`src/rtl/eprisc_iobus_master.sv`:
```
`timescale 1ns/1ps
`default_nettype none
// ============================================================================
// Module   : eprisc_iobus_master
// Purpose  : CPU-side epRISC I/O bus master; builds 7-phase bus frames from
//            single requests, resets the controller and syncs its interrupt.
// Revision : 1.0  initial release
// ============================================================================
module eprisc_iobus_master #(
    parameter int unsigned CLK_DIV      = 4,
    parameter logic [1:0]  SELECT       = 2'b01,
    parameter int unsigned RESET_CYCLES = 4
) (
    input  logic        iClk,
    input  logic        iRst,
    input  logic        iReqValid,
    output logic        oReqReady,
    input  logic        iReqWrite,
    input  logic [14:0] iReqAddr,
    input  logic [15:0] iReqData,
    output logic        oRspValid,
    output logic [15:0] oRspData,
    output logic        oBusClock,
    output logic [1:0]  oBusSelect,
    output logic [7:0]  oBusMOSI,
    input  logic [7:0]  iBusMISO,
    input  logic        iBusInterrupt,
    output logic        oIrq
);

    localparam int unsigned C_HALF_W  = $clog2(CLK_DIV);
    localparam int unsigned C_RST_LEN = RESET_CYCLES * 2 * CLK_DIV;
    localparam int unsigned C_RST_W   = $clog2(C_RST_LEN + 1);
    localparam logic [C_HALF_W-1:0] C_HALF_MAX = C_HALF_W'(CLK_DIV - 1);
    localparam logic [C_RST_W-1:0]  C_RST_MAX  = C_RST_W'(C_RST_LEN - 1);
    localparam logic [2:0]          C_LAST_PH  = 3'd6;

    typedef enum logic [1:0] {
        S_RESET = 2'd0,
        S_IDLE  = 2'd1,
        S_FRAME = 2'd2,
        S_FETCH = 2'd3
    } state_t;

    state_t                state_q, state_d;
    logic [C_HALF_W-1:0]   half_q, half_d;
    logic [2:0]            phase_q, phase_d;
    logic [C_RST_W-1:0]    rcnt_q, rcnt_d;
    logic [31:0]           word_q, word_d;
    logic                  bclk_q, bclk_d;
    logic [1:0]            sel_q, sel_d;
    logic [7:0]            mosi_q, mosi_d;
    logic                  rsp_valid_q, rsp_valid_d;
    logic [15:0]           rsp_data_q, rsp_data_d;
    logic [15:0]           rd_q, rd_d;
    logic                  irq_meta_q, irq_q;

    logic                  w_tick;
    logic                  w_accept;
    logic [7:0]            w_frame_byte;

    assign oReqReady  = (state_q == S_IDLE) && !rsp_valid_q;
    assign w_accept   = iReqValid && oReqReady;
    assign w_tick     = (half_q == C_HALF_MAX);
    assign oRspValid  = rsp_valid_q;
    assign oRspData   = rsp_data_q;
    assign oBusClock  = bclk_q;
    assign oBusSelect = sel_q;
    assign oBusMOSI   = mosi_q;
    assign oIrq       = irq_q;

    // Byte for the phase the controller enters on the coming rising edge.
    always_comb begin
        w_frame_byte = 8'h00;
        case (phase_q)
            3'd1:    w_frame_byte = word_q[7:0];
            3'd2:    w_frame_byte = word_q[15:8];
            3'd3:    w_frame_byte = word_q[23:16];
            3'd4:    w_frame_byte = word_q[31:24];
            default: w_frame_byte = 8'h00;
        endcase
    end

    always_comb begin
        state_d     = state_q;
        half_d      = half_q;
        phase_d     = phase_q;
        rcnt_d      = rcnt_q;
        word_d      = word_q;
        bclk_d      = bclk_q;
        sel_d       = sel_q;
        mosi_d      = mosi_q;
        rsp_valid_d = 1'b0;
        rsp_data_d  = rsp_data_q;
        rd_d        = rd_q;
        case (state_q)
            S_RESET: begin
                sel_d  = 2'b00;
                bclk_d = 1'b0;
                if (rcnt_q == C_RST_MAX) begin
                    sel_d   = SELECT;
                    state_d = S_IDLE;
                end else begin
                    rcnt_d = rcnt_q + 1'b1;
                end
            end
            S_IDLE: begin
                if (w_accept) begin
                    word_d  = {iReqWrite, iReqAddr, iReqData};
                    half_d  = '0;
                    phase_d = 3'd0;
                    state_d = S_FRAME;
                end
            end
            default: begin
                half_d = half_q + 1'b1;
                if (w_tick) begin
                    half_d = '0;
                    bclk_d = ~bclk_q;
                    if (!bclk_q) begin
                        mosi_d = w_frame_byte;
                    end else begin
                        // Read data for the previous frame arrives in LOLO/LO of the fetch frame.
                        if (state_q == S_FETCH && phase_q == 3'd1) rd_d[7:0]  = iBusMISO;
                        if (state_q == S_FETCH && phase_q == 3'd2) rd_d[15:8] = iBusMISO;
                        if (phase_q == C_LAST_PH) begin
                            phase_d = 3'd0;
                            if (state_q == S_FRAME && !word_q[31]) begin
                                state_d = S_FETCH;
                            end else begin
                                state_d     = S_IDLE;
                                rsp_valid_d = 1'b1;
                                if (state_q == S_FETCH) rsp_data_d = rd_q;
                            end
                        end else begin
                            phase_d = phase_q + 3'd1;
                        end
                    end
                end
            end
        endcase
    end

    always_ff @(posedge iClk) begin
        if (iRst) begin
            state_q     <= S_RESET;
            half_q      <= '0;
            phase_q     <= 3'd0;
            rcnt_q      <= '0;
            word_q      <= 32'h0;
            bclk_q      <= 1'b0;
            sel_q       <= 2'b00;
            mosi_q      <= 8'h00;
            rsp_valid_q <= 1'b0;
            rsp_data_q  <= 16'h0;
            rd_q        <= 16'h0;
            irq_meta_q  <= 1'b0;
            irq_q       <= 1'b0;
        end else begin
            state_q     <= state_d;
            half_q      <= half_d;
            phase_q     <= phase_d;
            rcnt_q      <= rcnt_d;
            word_q      <= word_d;
            bclk_q      <= bclk_d;
            sel_q       <= sel_d;
            mosi_q      <= mosi_d;
            rsp_valid_q <= rsp_valid_d;
            rsp_data_q  <= rsp_data_d;
            rd_q        <= rd_d;
            irq_meta_q  <= iBusInterrupt;
            irq_q       <= irq_meta_q;
        end
    end

endmodule
`default_nettype wire

```
`config.mk`:
```
export PLATFORM = asap7
export DESIGN_NAME = eprisc_iobus_master
export DESIGN_NICKNAME = d
export VERILOG_FILES = /design/src/rtl/eprisc_iobus_master.sv
export SDC_FILE = /design/constraint.sdc
export NUM_CORES = 1
export LEC_CHECK = 0
export BUFFER_PORTS_ARGS = -buffer_cell BUFx4_ASAP7_75t_R
export CORE_ASPECT_RATIO = 1.25
export CORE_MARGIN = 2.5
export CORE_UTILIZATION = 57
export CORNER = BC
export DETAILED_ROUTE_END_ITERATION = 8
export HOLD_SLACK_MARGIN = 6.0
export PLACE_DENSITY = 0.91
export SETUP_SLACK_MARGIN = 5.0
export SLEW_MARGIN = 10
export SYNTH_ARGS = -nofsm -noshare
export SYNTH_HDL_FRONTEND = slang
export SYNTH_SLANG_ARGS = --single-unit
```
`constraint.sdc`:
```
# times in ps, capacitances in fF
create_clock -name iClk -period 210 [get_ports iClk]
set_input_delay 10.5 -clock iClk [delete_from_list [all_inputs] [get_ports iClk]]
set_output_delay 10.5 -clock iClk [all_outputs]
set_load 2 [all_outputs]
```
### Yosys cells after proc, flatten, opt, wreduce, memory -nomap -nowiden

Cells that the tools add are included.

* memory bits (writable): 0
* bits in latches: 0
* output and inout bits: 30
* ROM bits: 0
* input bits: 44
* logic and storage cells: 83
* bits in registers: 91
* memories: 0

* shift operators: 0
* bitwise logic cells: 8
* equal/unequal tests: 12
* order comparisons: 0
* multiply operators: 0
* divide/modulo/power cells: 0
* add/subtract/negate cells: 3
* reduce and logical (&&, ||, !) cells: 26
* muxes and demuxes: 20

Operators with widths (number)
* one-hot mux 8 bit (4 select lines): 1
* 2-to-1 mux 2 bit: 8
* 2-to-1 mux 3 bit: 4
* AND reduction 4 bit: 3
* nonzero test 3 bit: 3
* inverter 1 bit: 8
* one-hot mux 2 bit (2 select lines): 2
* AND reduction 2 bit: 4
* adder 6 x 1 -> 6 bit (second input constant): 1
* == test 2 bit (second input constant): 3
* == test 3 x 2 -> 1 bit (second input constant): 2
* == test 3 bit (second input constant): 2
* == test 6 x 5 -> 1 bit (second input constant): 1
* one-hot mux 3 bit (2 select lines): 1
* AND reduction 6 bit: 1
* nonzero test 2 bit: 3
* OR reduction 6 bit: 1
* logical AND 1 bit: 5
* AND reduction 5 bit: 1
* != test 2 bit (second input constant): 2
* adder 3 x 1 -> 3 bit (second input constant): 1
* == test 3 x 1 -> 1 bit (second input constant): 1
* 2-to-1 mux 1 bit: 3
* AND reduction 3 bit: 1
* other kinds (6): 7

### Longest topological paths before layout

Gate-level depths: netlist of run 1.

* word-level depth: 7
* mapped depth: 7
* gate-level depth less buffers: 4

### Worst setup path after synthesis of run 1

OpenSTA, ideal clock, no wires.

* path type: register -> register
* from: register state_q[0]
* to: register rd_q[14]
* slack: 23.2 ps
* stages on the path, launching flop included: 7
* arrival time: 171.6 ps
* setup time: 15.2 ps
* buffers on the path: 2
* cells stage by stage: DFFHQNx1 > OR5x1 > OR4x1 > BUFx6f > BUFx12f > NAND2x1 > OA211x2

* word-level cells in the longest chain between the ends: 4
* elaborated cells on any way between the ends: 7
* classes of those cells: eq/ne: 2; bitwise: 1; reduce/logical: 4

Ends and longest elaborated chain
* start, declared: RTL line 45 `state_t state_q, state_d;`
* start signal, assigned: RTL line 160 `state_q <= state_d;`
* == test 2 x 1 -> 1 bit or zero test 2 bit (tied branches): RTL line 96 `case (state_q)`
* OR reduction 2 bit (no line)
* inverter 1 bit (no line)
* AND reduction 4 bit (no line) *
* end signal, assigned: RTL line 170 `rd_q <= rd_d;`
* end, declared: RTL line 55 `logic [15:0] rd_q, rd_d;`

Mark *: on every way between the ends. The rest lies on a longest branch, timed or not.
A chain may end at the register's enable or synchronous reset.

### Worst setup path in the final report of run 1

* from: register state_q[1]
* to: register word_q[10]

* word-level cells in the longest chain between the ends: 4

Ends and longest elaborated chain
* == test 2 x 1 -> 1 bit *: RTL line 62, 96
* logical AND 1 bit: RTL line 62 `assign oReqReady = (state_q == S_IDLE) && !rsp_valid_q;`
* logical AND 1 bit: RTL line 63 `assign w_accept = iReqValid && oReqReady;`
* AND reduction 2 bit (no line) *
* end signal, assigned: RTL line 164 `word_q <= word_d;`
* end, declared: RTL line 49 `logic [31:0] word_q, word_d;`

Marks and branches as above.

==> results of run 1 <==
## metrics by stage
step / util (%) / hold WS (ps) / total power, mW
after floorplan: - / 12.7 / 0.689
after global placement: 68.4 / 27.5 / 0.718
after detailed placement: 68.4 / 27.9 / 0.719
after CTS: 76.2 / 9.08 / 1.18
after global routing: 76.2 / 8.23 / 1.20
final: 76.2 / 9.50 / 1.18
## critical path, delay by kind of cell, from the launching register on
kind / cells / cell delay, ps
simple gates: 2 / 57
flops: 1 / 49
buf+inv: 2 / 38
compound gates: 1 / 25
## flip-flops by register name (all words and copies together) (netlist names)
signal      flops
rcnt_q          6
word_q         32
state_q         2
half_q          2
oBusMOSI        8
oIrq            1
phase_q         3
rd_q           16
oBusSelect      1
oBusClock       1
oRspData       16
irq_meta_q      1
oRspValid       1
## layout make-up
| cell class | count | area (sq um) |
|---|---|---|
| clock buffer | 14 | 1.94 |
| clock inverter | 2 | 0.146 |
| fill | 423 | 22.9 |
| inverter | 70 | 3.08 |
| multi-input combinational | 249 | 25.3 |
| sequential | 90 | 26.2 |
| tap | 80 | 2.33 |
| tie | 1 | 0.0437 |
| timing repair buffer | 162 | 14.3 |
## cells by family after synthesis
group | after synthesis | share of synthesized area, %
AOI/OAI and AO/OA | 117 | 23.5
buffers and inverters | 102 | 10.7
DFF | 90 | 45.5
other | 1 | 0.0758
and+or+nand+nor | 132 | 20.3
## Yosys cell counts, types with 2 or more instances
cell      instances  area share, %
DFFHQNx1         90             45
OR4x1             7            1.2
INVx1            69            5.2
OAI21x1          11            2.2
BUFx2            22            2.8
AO33x2            5            1.3
AO21x1           11            1.7
NOR2x1            8            1.2
BUFx3             3           0.45
OR3x1             8            1.2
AND3x1            6           0.91
OR2x2            24            3.6
NAND2x1          67             10
AND2x2            8            1.2
BUFx6f            4            1.0
OA21x2            2           0.35
BUFx12f           2           0.91
OA211x2          78             16
AND4x1            3           0.53
AO32x1            6            1.2
## power by group through the flow
| stage | Sequential (mW) | Clock [mW] | Combinational (mW) |
|---|---|---|---|
| after floorplan | 0.671 | 0 | 0.0180 |
| after global placement | 0.673 | 0 | 0.0455 |
| after detailed placement | 0.673 | 0 | 0.0459 |
| after CTS | 0.647 | 0.457 | 0.0753 |
| after global routing | 0.646 | 0.477 | 0.0790 |
| final | 0.647 | 0.458 | 0.0761 |
## how the worst min path moves through the flow
stage	startpoint	endpoint	slack, ps	cells after the start
2_1_floorplan	iBusInterrupt	irq_meta_q	13	1
3_3_place_gp	iRst	oBusClock	28	2
3_5_place_dp	iRst	oBusClock	28	2
4_1_cts	iReqData[8]	word_q[8]	9	4
5_1_grt	iReqData[9]	word_q[9]	8	4
6_report	iReqData[9]	word_q[9]	10	4
## metal layers
layer	wire length [um]	GRT usage (%)	vias up
M7	0	0	-
M6	0	0	0
M5	46	2.17	2
M4	136	3.23	48
M3	629	13.6	233
M2	407	12.5	2251
M1	-	-	1770
## what timing repair did
item,4_1_cts,5_1_grt
hold endpoints to repair,55,0
setup buffers,0,0
hold buffers,74,0
==> results.toml, run 1 <==
[critical_path]
crit_slowest_cell = "DFFHQNx1"
worstPathRequired_ps = 258
crit_path_max_incr_delay_ps = 49
cp_cell_sequence = "INVx2 > OR3x1 > BUFx6f > OR2x2 > OA211x2"
reg2regPathDepth = 5
endpoint = "word_q[10]"
r2r-start = "state_q[1]"
rrSetupSlack_ps = 23
end_kind = "register"
criticalPathCategory = "reg -> reg"
crit_path_start_kind = "register"
startpoint = "state_q[1]"
cp_max_fo = 44
r2r_end = "word_q[10]"
arrival_ps = 236

[placement]
gp_congestion = 0.493
dp_hpwl_um = 866
place_area_sq_um = 65.8
io_buffer_count = 72
dp_cells = 578
post-place-ws_ps = 24.4

[synthesis]
synth_ff_type = "DFFHQNx1"
ys_ff_latch = 90
async_reset_ff_share_pct = 0
ys_warn_count = 1
yosysUniqueCellTypes = 28
synth_cells = 442
syn_area_sq_um = 57.7
avgSynthCellArea_sq_um = 0.131
ys_seq_area_share_pct = 45.5
syn-num-nets = 486

[timing]
min_period_ps = 187
worstMarginPinSlew_ps = 82.2
setup_slack_ps = 22.6
setup_tns_ps = 0
setup_violations = 0
maxSlewViolCount = 0
final_hold_viol_count = 0
max_freq_mhz = 5340
rsz0062_at_grt = "no"
skew_ps = 2.95
slew_headroom_pct = 74.3
fin_crit_sh_pct = 89.2

[pwr]
p_int_uw = 932
power_density_mw_per_mm2 = 16100
ir_worst_vdd_uv = 6750
pwr-share-clk_pct = 38.8
power_switching_uw = 249
leakagePower_nw = 49.7
comb_power_share_pct = 6.4
power_switching_share_pct = 21.0
seqPwrFrac_pct = 54.8

[clocking]
cts_buffers = 9
cts_tree = "done"
numClockSinks = 90
cts_buffer_depth = 2
insertion_delay_ps = 47
clkTransAtPathRegs_ps = 21
cts_resized = 0
h-tree-depth = 3
clockRootBuffer = "BUFx4"

[final_layout]
final_common_cell = "DFFHQNx1"
layout_common_cells = "DFFHQNx1, BUFx4, OA211x2"
layout.cells.non_filler = 668
diodes = 0
area_delta_synth_final_pct = 27.0
nNetsFinal = 627
drive_gt1_share_pct = 50.3
design_area_sq_um = 73.3

[routing]
final_antenna_net_count = 0
post_drt_wl_per_cell_um = 1.83
first_pass_iters = 4
num_vias = 4304
wl_um = 1220
drtIter0Drc = 149
via_per_inst = 6.44
drc = 0

[global_routing]
grt_pass1_wl_um = 1960
grt-ovfl-total = 0
grt_pass1_vias = 4184
grt_max_degree = 55
grt_use_total_pct = 6.50

[floorplan]
ios = 74
rows = 40
die_area_sq_um = 228
coreArea_sq_um = 96.2
initial_core_util_pct = 60.0
die_w_um = 14
die_h_um = 16.3

[run]
drv_cap = 0

[worst_hold_path]
holdCritPathClass = "in -> reg"

[outcome]
status = "completed"
(Power assumes the default switching activity.)
==> run 2: changes to the inputs <==
--- a/config.mk
+++ b/config.mk
@@ -6,13 +6,15 @@
 export NUM_CORES = 1
 export LEC_CHECK = 0
 export BUFFER_PORTS_ARGS = -buffer_cell BUFx4_ASAP7_75t_R
+export CELL_PAD_IN_SITES_DETAIL_PLACEMENT = 0
+export CELL_PAD_IN_SITES_GLOBAL_PLACEMENT = 1
 export CORE_ASPECT_RATIO = 1.25
 export CORE_MARGIN = 2.5
-export CORE_UTILIZATION = 57
+export CORE_UTILIZATION = 30
 export CORNER = BC
 export DETAILED_ROUTE_END_ITERATION = 8
 export HOLD_SLACK_MARGIN = 6.0
-export PLACE_DENSITY = 0.91
+export PLACE_DENSITY = 0.68
 export SETUP_SLACK_MARGIN = 5.0
 export SLEW_MARGIN = 10
 export SYNTH_ARGS = -nofsm -noshare
==> run 2 against run 1 <==
- first-iteration DRC count rose by 15%
- final cell count is 6.3% higher
- global-route usage is 2.2 points lower
- worst hold slack got worse by 1.1 ps
- clock power fell by 19%
- non-clock buffer count grew 10
- largest cell class unchanged
- flip-flop and latch count unchanged
- fmax down 6.1%
- die area grew 57%
- critical endpoint is now oRspData[9]
- final area grew 1.7%
- via count down 1.5%
==> results.toml, run 2 (same netlist as run 1, synthesis figures left out) <==
[outcome]
status = "completed"

[clocking]
numClockSinks = 90
cts_resized = 0
cts_buffers = 9
cts-hold-fix-buffers = 76
clkTransAtPathRegs_ps = 22
cts_buffer_depth = 2
clockRootBuffer = "BUFx4"
cts_tree = "done"
insertion_delay_ps = 49
h-tree-depth = 3
cts_setup_buffers = 0

[floorplan]
coreArea_sq_um = 187
ios = 74
die_w_um = 17.4
die_h_um = 20.5
die_area_sq_um = 357
rows = 56
initial_core_util_pct = 30.9

[placement]
dp_cells = 609
place_area_sq_um = 66.8
io_buffer_count = 72
post-place-ws_ps = 22.9
gp_congestion = 0.538
dp_hpwl_um = 917

[timing]
setup_violations = 0
hold_slack_ps = 8.38
min_period_ps = 200
slew_headroom_pct = 34.6
rsz0062_at_grt = "no"
worstMarginPinSlew_ps = 209
max_freq_mhz = 5010
skew_ps = 3.26
final_hold_viol_count = 0
setup_slack_ps = 10.5
fin_crit_sh_pct = 95.0
setup_tns_ps = 0
maxSlewViolCount = 0

[final_layout]
area_delta_synth_final_pct = 29.1
layout.cells.non_filler = 710
final_common_cell = "DFFHQNx1"
seqCellArea_sq_um = 26.2
design_area_sq_um = 74.5
diodes = 0
multi_input_area_sq_um = 25.3
nNetsFinal = 637
layout_common_cells = "DFFHQNx1, BUFx2, BUFx4"
regMostFlops = "word_q"
drive_gt1_share_pct = 51.2
largest_reg_flops = 32
fillers = 904

[critical_path]
criticalPathCategory = "in -> reg"
crit_buf_inv = 6
worstPathRequired_ps = 255
crit_path_max_incr_delay_ps = 74
cp_cell_sequence = "BUFx2 > BUFx2 > BUFx4 > BUFx2 > INVx1 > BUFx6f > OA211x2"
crit_slowest_cell = "OA211x2"
cpMostUsedCell = "BUFx2"
end_kind = "register"
arrival_ps = 245
crit_path_start_kind = "primary input"
crit_family = "buffers and inverters"
cp_max_fo = 85

[routing]
final_antenna_net_count = 0
num_vias = 4241
first_pass_iters = 4
via_per_inst = 5.97
drc = 0
wl_um = 1260
drtIter0Drc = 171
post_drt_wl_per_cell_um = 1.78

[run]
drv_cap = 0

[global_routing]
grt_max_degree = 86
grt_use_total_pct = 4.34
grt_pass1_wl_um = 2000
grt-ovfl-total = 0
grt_pass1_vias = 4035

[pwr]
power_density_mw_per_mm2 = 14700
ir_worst_vdd_uv = 4570
leakagePower_nw = 49.8

[worst_hold_path]
holdCritPathClass = "in -> reg"
run 2: cell types whose count changed in the layout (fill, tap and decap cells not counted):
cell and change:
BUFx2 +13, BUFx3 -3, BUFx4f -3, BUFx6f +2
INVx6 +2, BUFx12 -1, BUFx24 -1, INVx5 +1
run 2: metrics by stage:
| step | util, % | total power [mW] |
|---|---|---|
| 3_3_place_gp | 35.7 | 0.720 |
| 2_1_floorplan | - | 0.689 |
| 3_5_place_dp | 35.7 | 0.720 |
| 4_1_cts | 39.5 | 1.10 |
| 6_report | 39.9 | 1.10 |
| 5_1_grt | 39.9 | 1.13 |
run 2: path summary, 6_finish.rpt:
path | depth (start not counted) | startpoint | to | slack, ps
setup / recovery | 7 | iRst | oRspData[9] | 10
hold / removal | 4 | iReqData[2] | word_q[2] | 8
setup reg to reg | 7 | state_q[1] | word_q[20] | 22
hold reg to reg | 1 | irq_meta_q | oIrq | 33
run 2: layout make-up:
class	count	share of cell area (%)
Tie cell	1	0.0587
Timing Repair Buffer	172	20.2
Clock buffer	11	1.43
Clock inverter	5	0.646
Tap cell	112	4.38
Inverter	70	4.13
Multi-Input combinational cell	249	33.9
Sequential cell	90	35.2
run 2: power breakdown:
part	internal [mW]	switching (mW)	leakage (nW)
registers	0.643	0.00304	14.8
logic	0.0547	0.0252	33.8
clock network	0.133	0.238	1.15
total	0.831	0.267	49.8
run 2: routing by layer:
layer  up-vias  wire length, um  global-route usage (%)
M7           -                0                       0
M6           0                0                       0
M5           0               47                    1.60
M4          44              125                    1.98
M3         168              596                    8.40
M2        2239              494                    9.20
M1        1790                -                       -
run 2: worst min-delay path, stage by stage:
cell and delay, ps:
BUFx2 10, BUFx4 17, BUFx2 12, OA211x2 21
==> run 3: changes to the inputs <==
==> constraint.sdc (replaced) <==
# times in ps, capacitances in fF
create_clock -name iClk -period 200 [get_ports iClk]
set_input_delay 10 -clock iClk [delete_from_list [all_inputs] [get_ports iClk]]
set_output_delay 10 -clock iClk [all_outputs]
set_load 2 [all_outputs]
==> run 3 against run 2 <==
- utilization increased by 1.0 points
- clock power increased by 15%
- flip-flop and latch count unchanged
- critical path type is now reg -> reg
==> results.toml, run 3 (same netlist as run 1, synthesis figures left out) <==
[outcome]
status = "completed"

[timing]
setup_tns_ps = 0
maxSlewViolCount = 0
hold_slack_ps = 9.41
final_hold_viol_count = 0
skew_ps = 3.96
worstMarginPinSlew_ps = 72.5
rsz0062_at_grt = "no"
min_period_ps = 187
setup_violations = 0
max_freq_mhz = 5350
fin_crit_sh_pct = 93.4
setup_slack_ps = 13.1
slew_headroom_pct = 77.4

[floorplan]
initial_core_util_pct = 30.9
rows = 56
die_w_um = 17.4
die_h_um = 20.5
coreArea_sq_um = 187
ios = 74
die_area_sq_um = 357

[critical_path]
crit_path_start_kind = "register"
rrSetupSlack_ps = 13
end_kind = "register"
cp_cell_sequence = "BUFx3 > OR5x1 > OR3x1 > BUFx3 > NAND2x1 > OA211x2"
worstPathRequired_ps = 241
cp_max_fo = 12
arrival_ps = 228
crit_buf_inv = 2
crit_path_max_incr_delay_ps = 40
crit_family = "simple AND/OR/NAND/NOR gates"
cpMostUsedCell = "BUFx3"
criticalPathCategory = "reg -> reg"
crit_slowest_cell = "DFFHQNx1"

[routing]
final_antenna_net_count = 0
drtIter0Drc = 111
first_pass_iters = 4
wl_um = 1280
via_per_inst = 5.94
num_vias = 4327
post_drt_wl_per_cell_um = 1.76
drc = 0

[placement]
gp_congestion = 0.539
place_area_sq_um = 67.5
dp_hpwl_um = 921
post-place-ws_ps = 15.7
io_buffer_count = 72

[final_layout]
diodes = 0
area_delta_synth_final_pct = 32.4
layout_common_cells = "BUFx2, DFFHQNx1, BUFx4"
largest_reg_flops = 32
design_area_sq_um = 76.4
post-route-util_pct = 40.9
final_common_cell = "BUFx2"
drive_gt1_share_pct = 52.6
fillers = 924
regMostFlops = "word_q"
nNetsFinal = 655

[clocking]
cts_tree = "done"
h-tree-depth = 3
insertion_delay_ps = 50
cts_buffer_depth = 2
cts_resized = 0
cts_buffers = 9
clockRootBuffer = "BUFx4"
numClockSinks = 90
clkTransAtPathRegs_ps = 21

[worst_hold_path]
holdCritPathClass = "in -> reg"

[global_routing]
grt-ovfl-total = 0
grt_max_degree = 63
grt_use_total_pct = 4.50
grt_pass1_wl_um = 2080
grt_pass1_vias = 4275

[pwr]
ir_worst_vdd_uv = 4030
leakagePower_nw = 52.2
power_density_mw_per_mm2 = 15500

[run]
drv_cap = 0
run 3: changes by cell type in the layout (fill, tap and decap cells not counted):
cell          before  now
CKINVDCx5p33       0    1
BUFx3             11   19
BUFx6f             4    5
BUFx4f             0    1
BUFx2             87   95
INVx3              2    1
INVx5              1    2
INVx6              2    0
BUFx12             0    1
run 3: power by group:
part | leakage [nW] | total (mW) | switching [mW] | internal, mW
sequential | 14.8 | 0.678 | 0.00315 | 0.675
combinational | 36.1 | 0.0809 | 0.0259 | 0.0550
clock | 1.35 | 0.428 | 0.252 | 0.176
run 3: what timing repair did:
action | in CTS | in global routing
hold buffers | 93 | 1
endpoints found under the hold margin | 55 | 1
setup endpoints to repair | 0 | 1
setup buffers | 0 | 1
run 3: final cells by class:
cell class / instances / area (sq um) / area share (%)
Clock buffer: 12 / 1.34 / 1.76
Clock inverter: 4 / 0.598 / 0.782
Inverter: 70 / 3.08 / 4.03
Multi-Input combinational cell: 249 / 25.3 / 33.1
Sequential cell: 90 / 26.2 / 34.3
Tap cell: 112 / 3.27 / 4.27
Tie cell: 1 / 0.0437 / 0.0572
Timing Repair Buffer: 190 / 16.6 / 21.7
run 3: final timing paths:
kind,start,to,cells past startpoint
setup / recovery,state_q[1],oRspData[15],6
hold / removal,iBusMISO[2],rd_q[10],4
setup reg to reg,state_q[1],oRspData[15],6
hold reg to reg,irq_meta_q,oIrq,1
run 3: metrics by stage:
stage          std cells  power (mW)
2_1_floorplan        442       0.724
4_1_cts              726        1.20
3_5_place_dp         617       0.756
5_1_grt              728        1.22
6_report             728        1.19
3_3_place_gp         617       0.756
run 3: per-layer routing:
| layer | up-vias | global-route usage, % | share of wire, % | routed length, um |
|---|---|---|---|---|
| M2 | 2270 | 9.34 | 39 | 502 |
| M4 | 48 | 2.14 | 9.7 | 125 |
| M6 | 0 | 0 | 0 | 0 |
| M7 | - | 0 | 0 | 0 |
| M3 | 183 | 8.67 | 47 | 601 |
| M1 | 1826 | - | - | - |
| M5 | 0 | 1.85 | 4.1 | 53 |
run 3: worst min-delay path, cell delays in order:
cell and delay (ps):
BUFx2 10, BUFx4 17, BUFx2 13, OA211x2 21
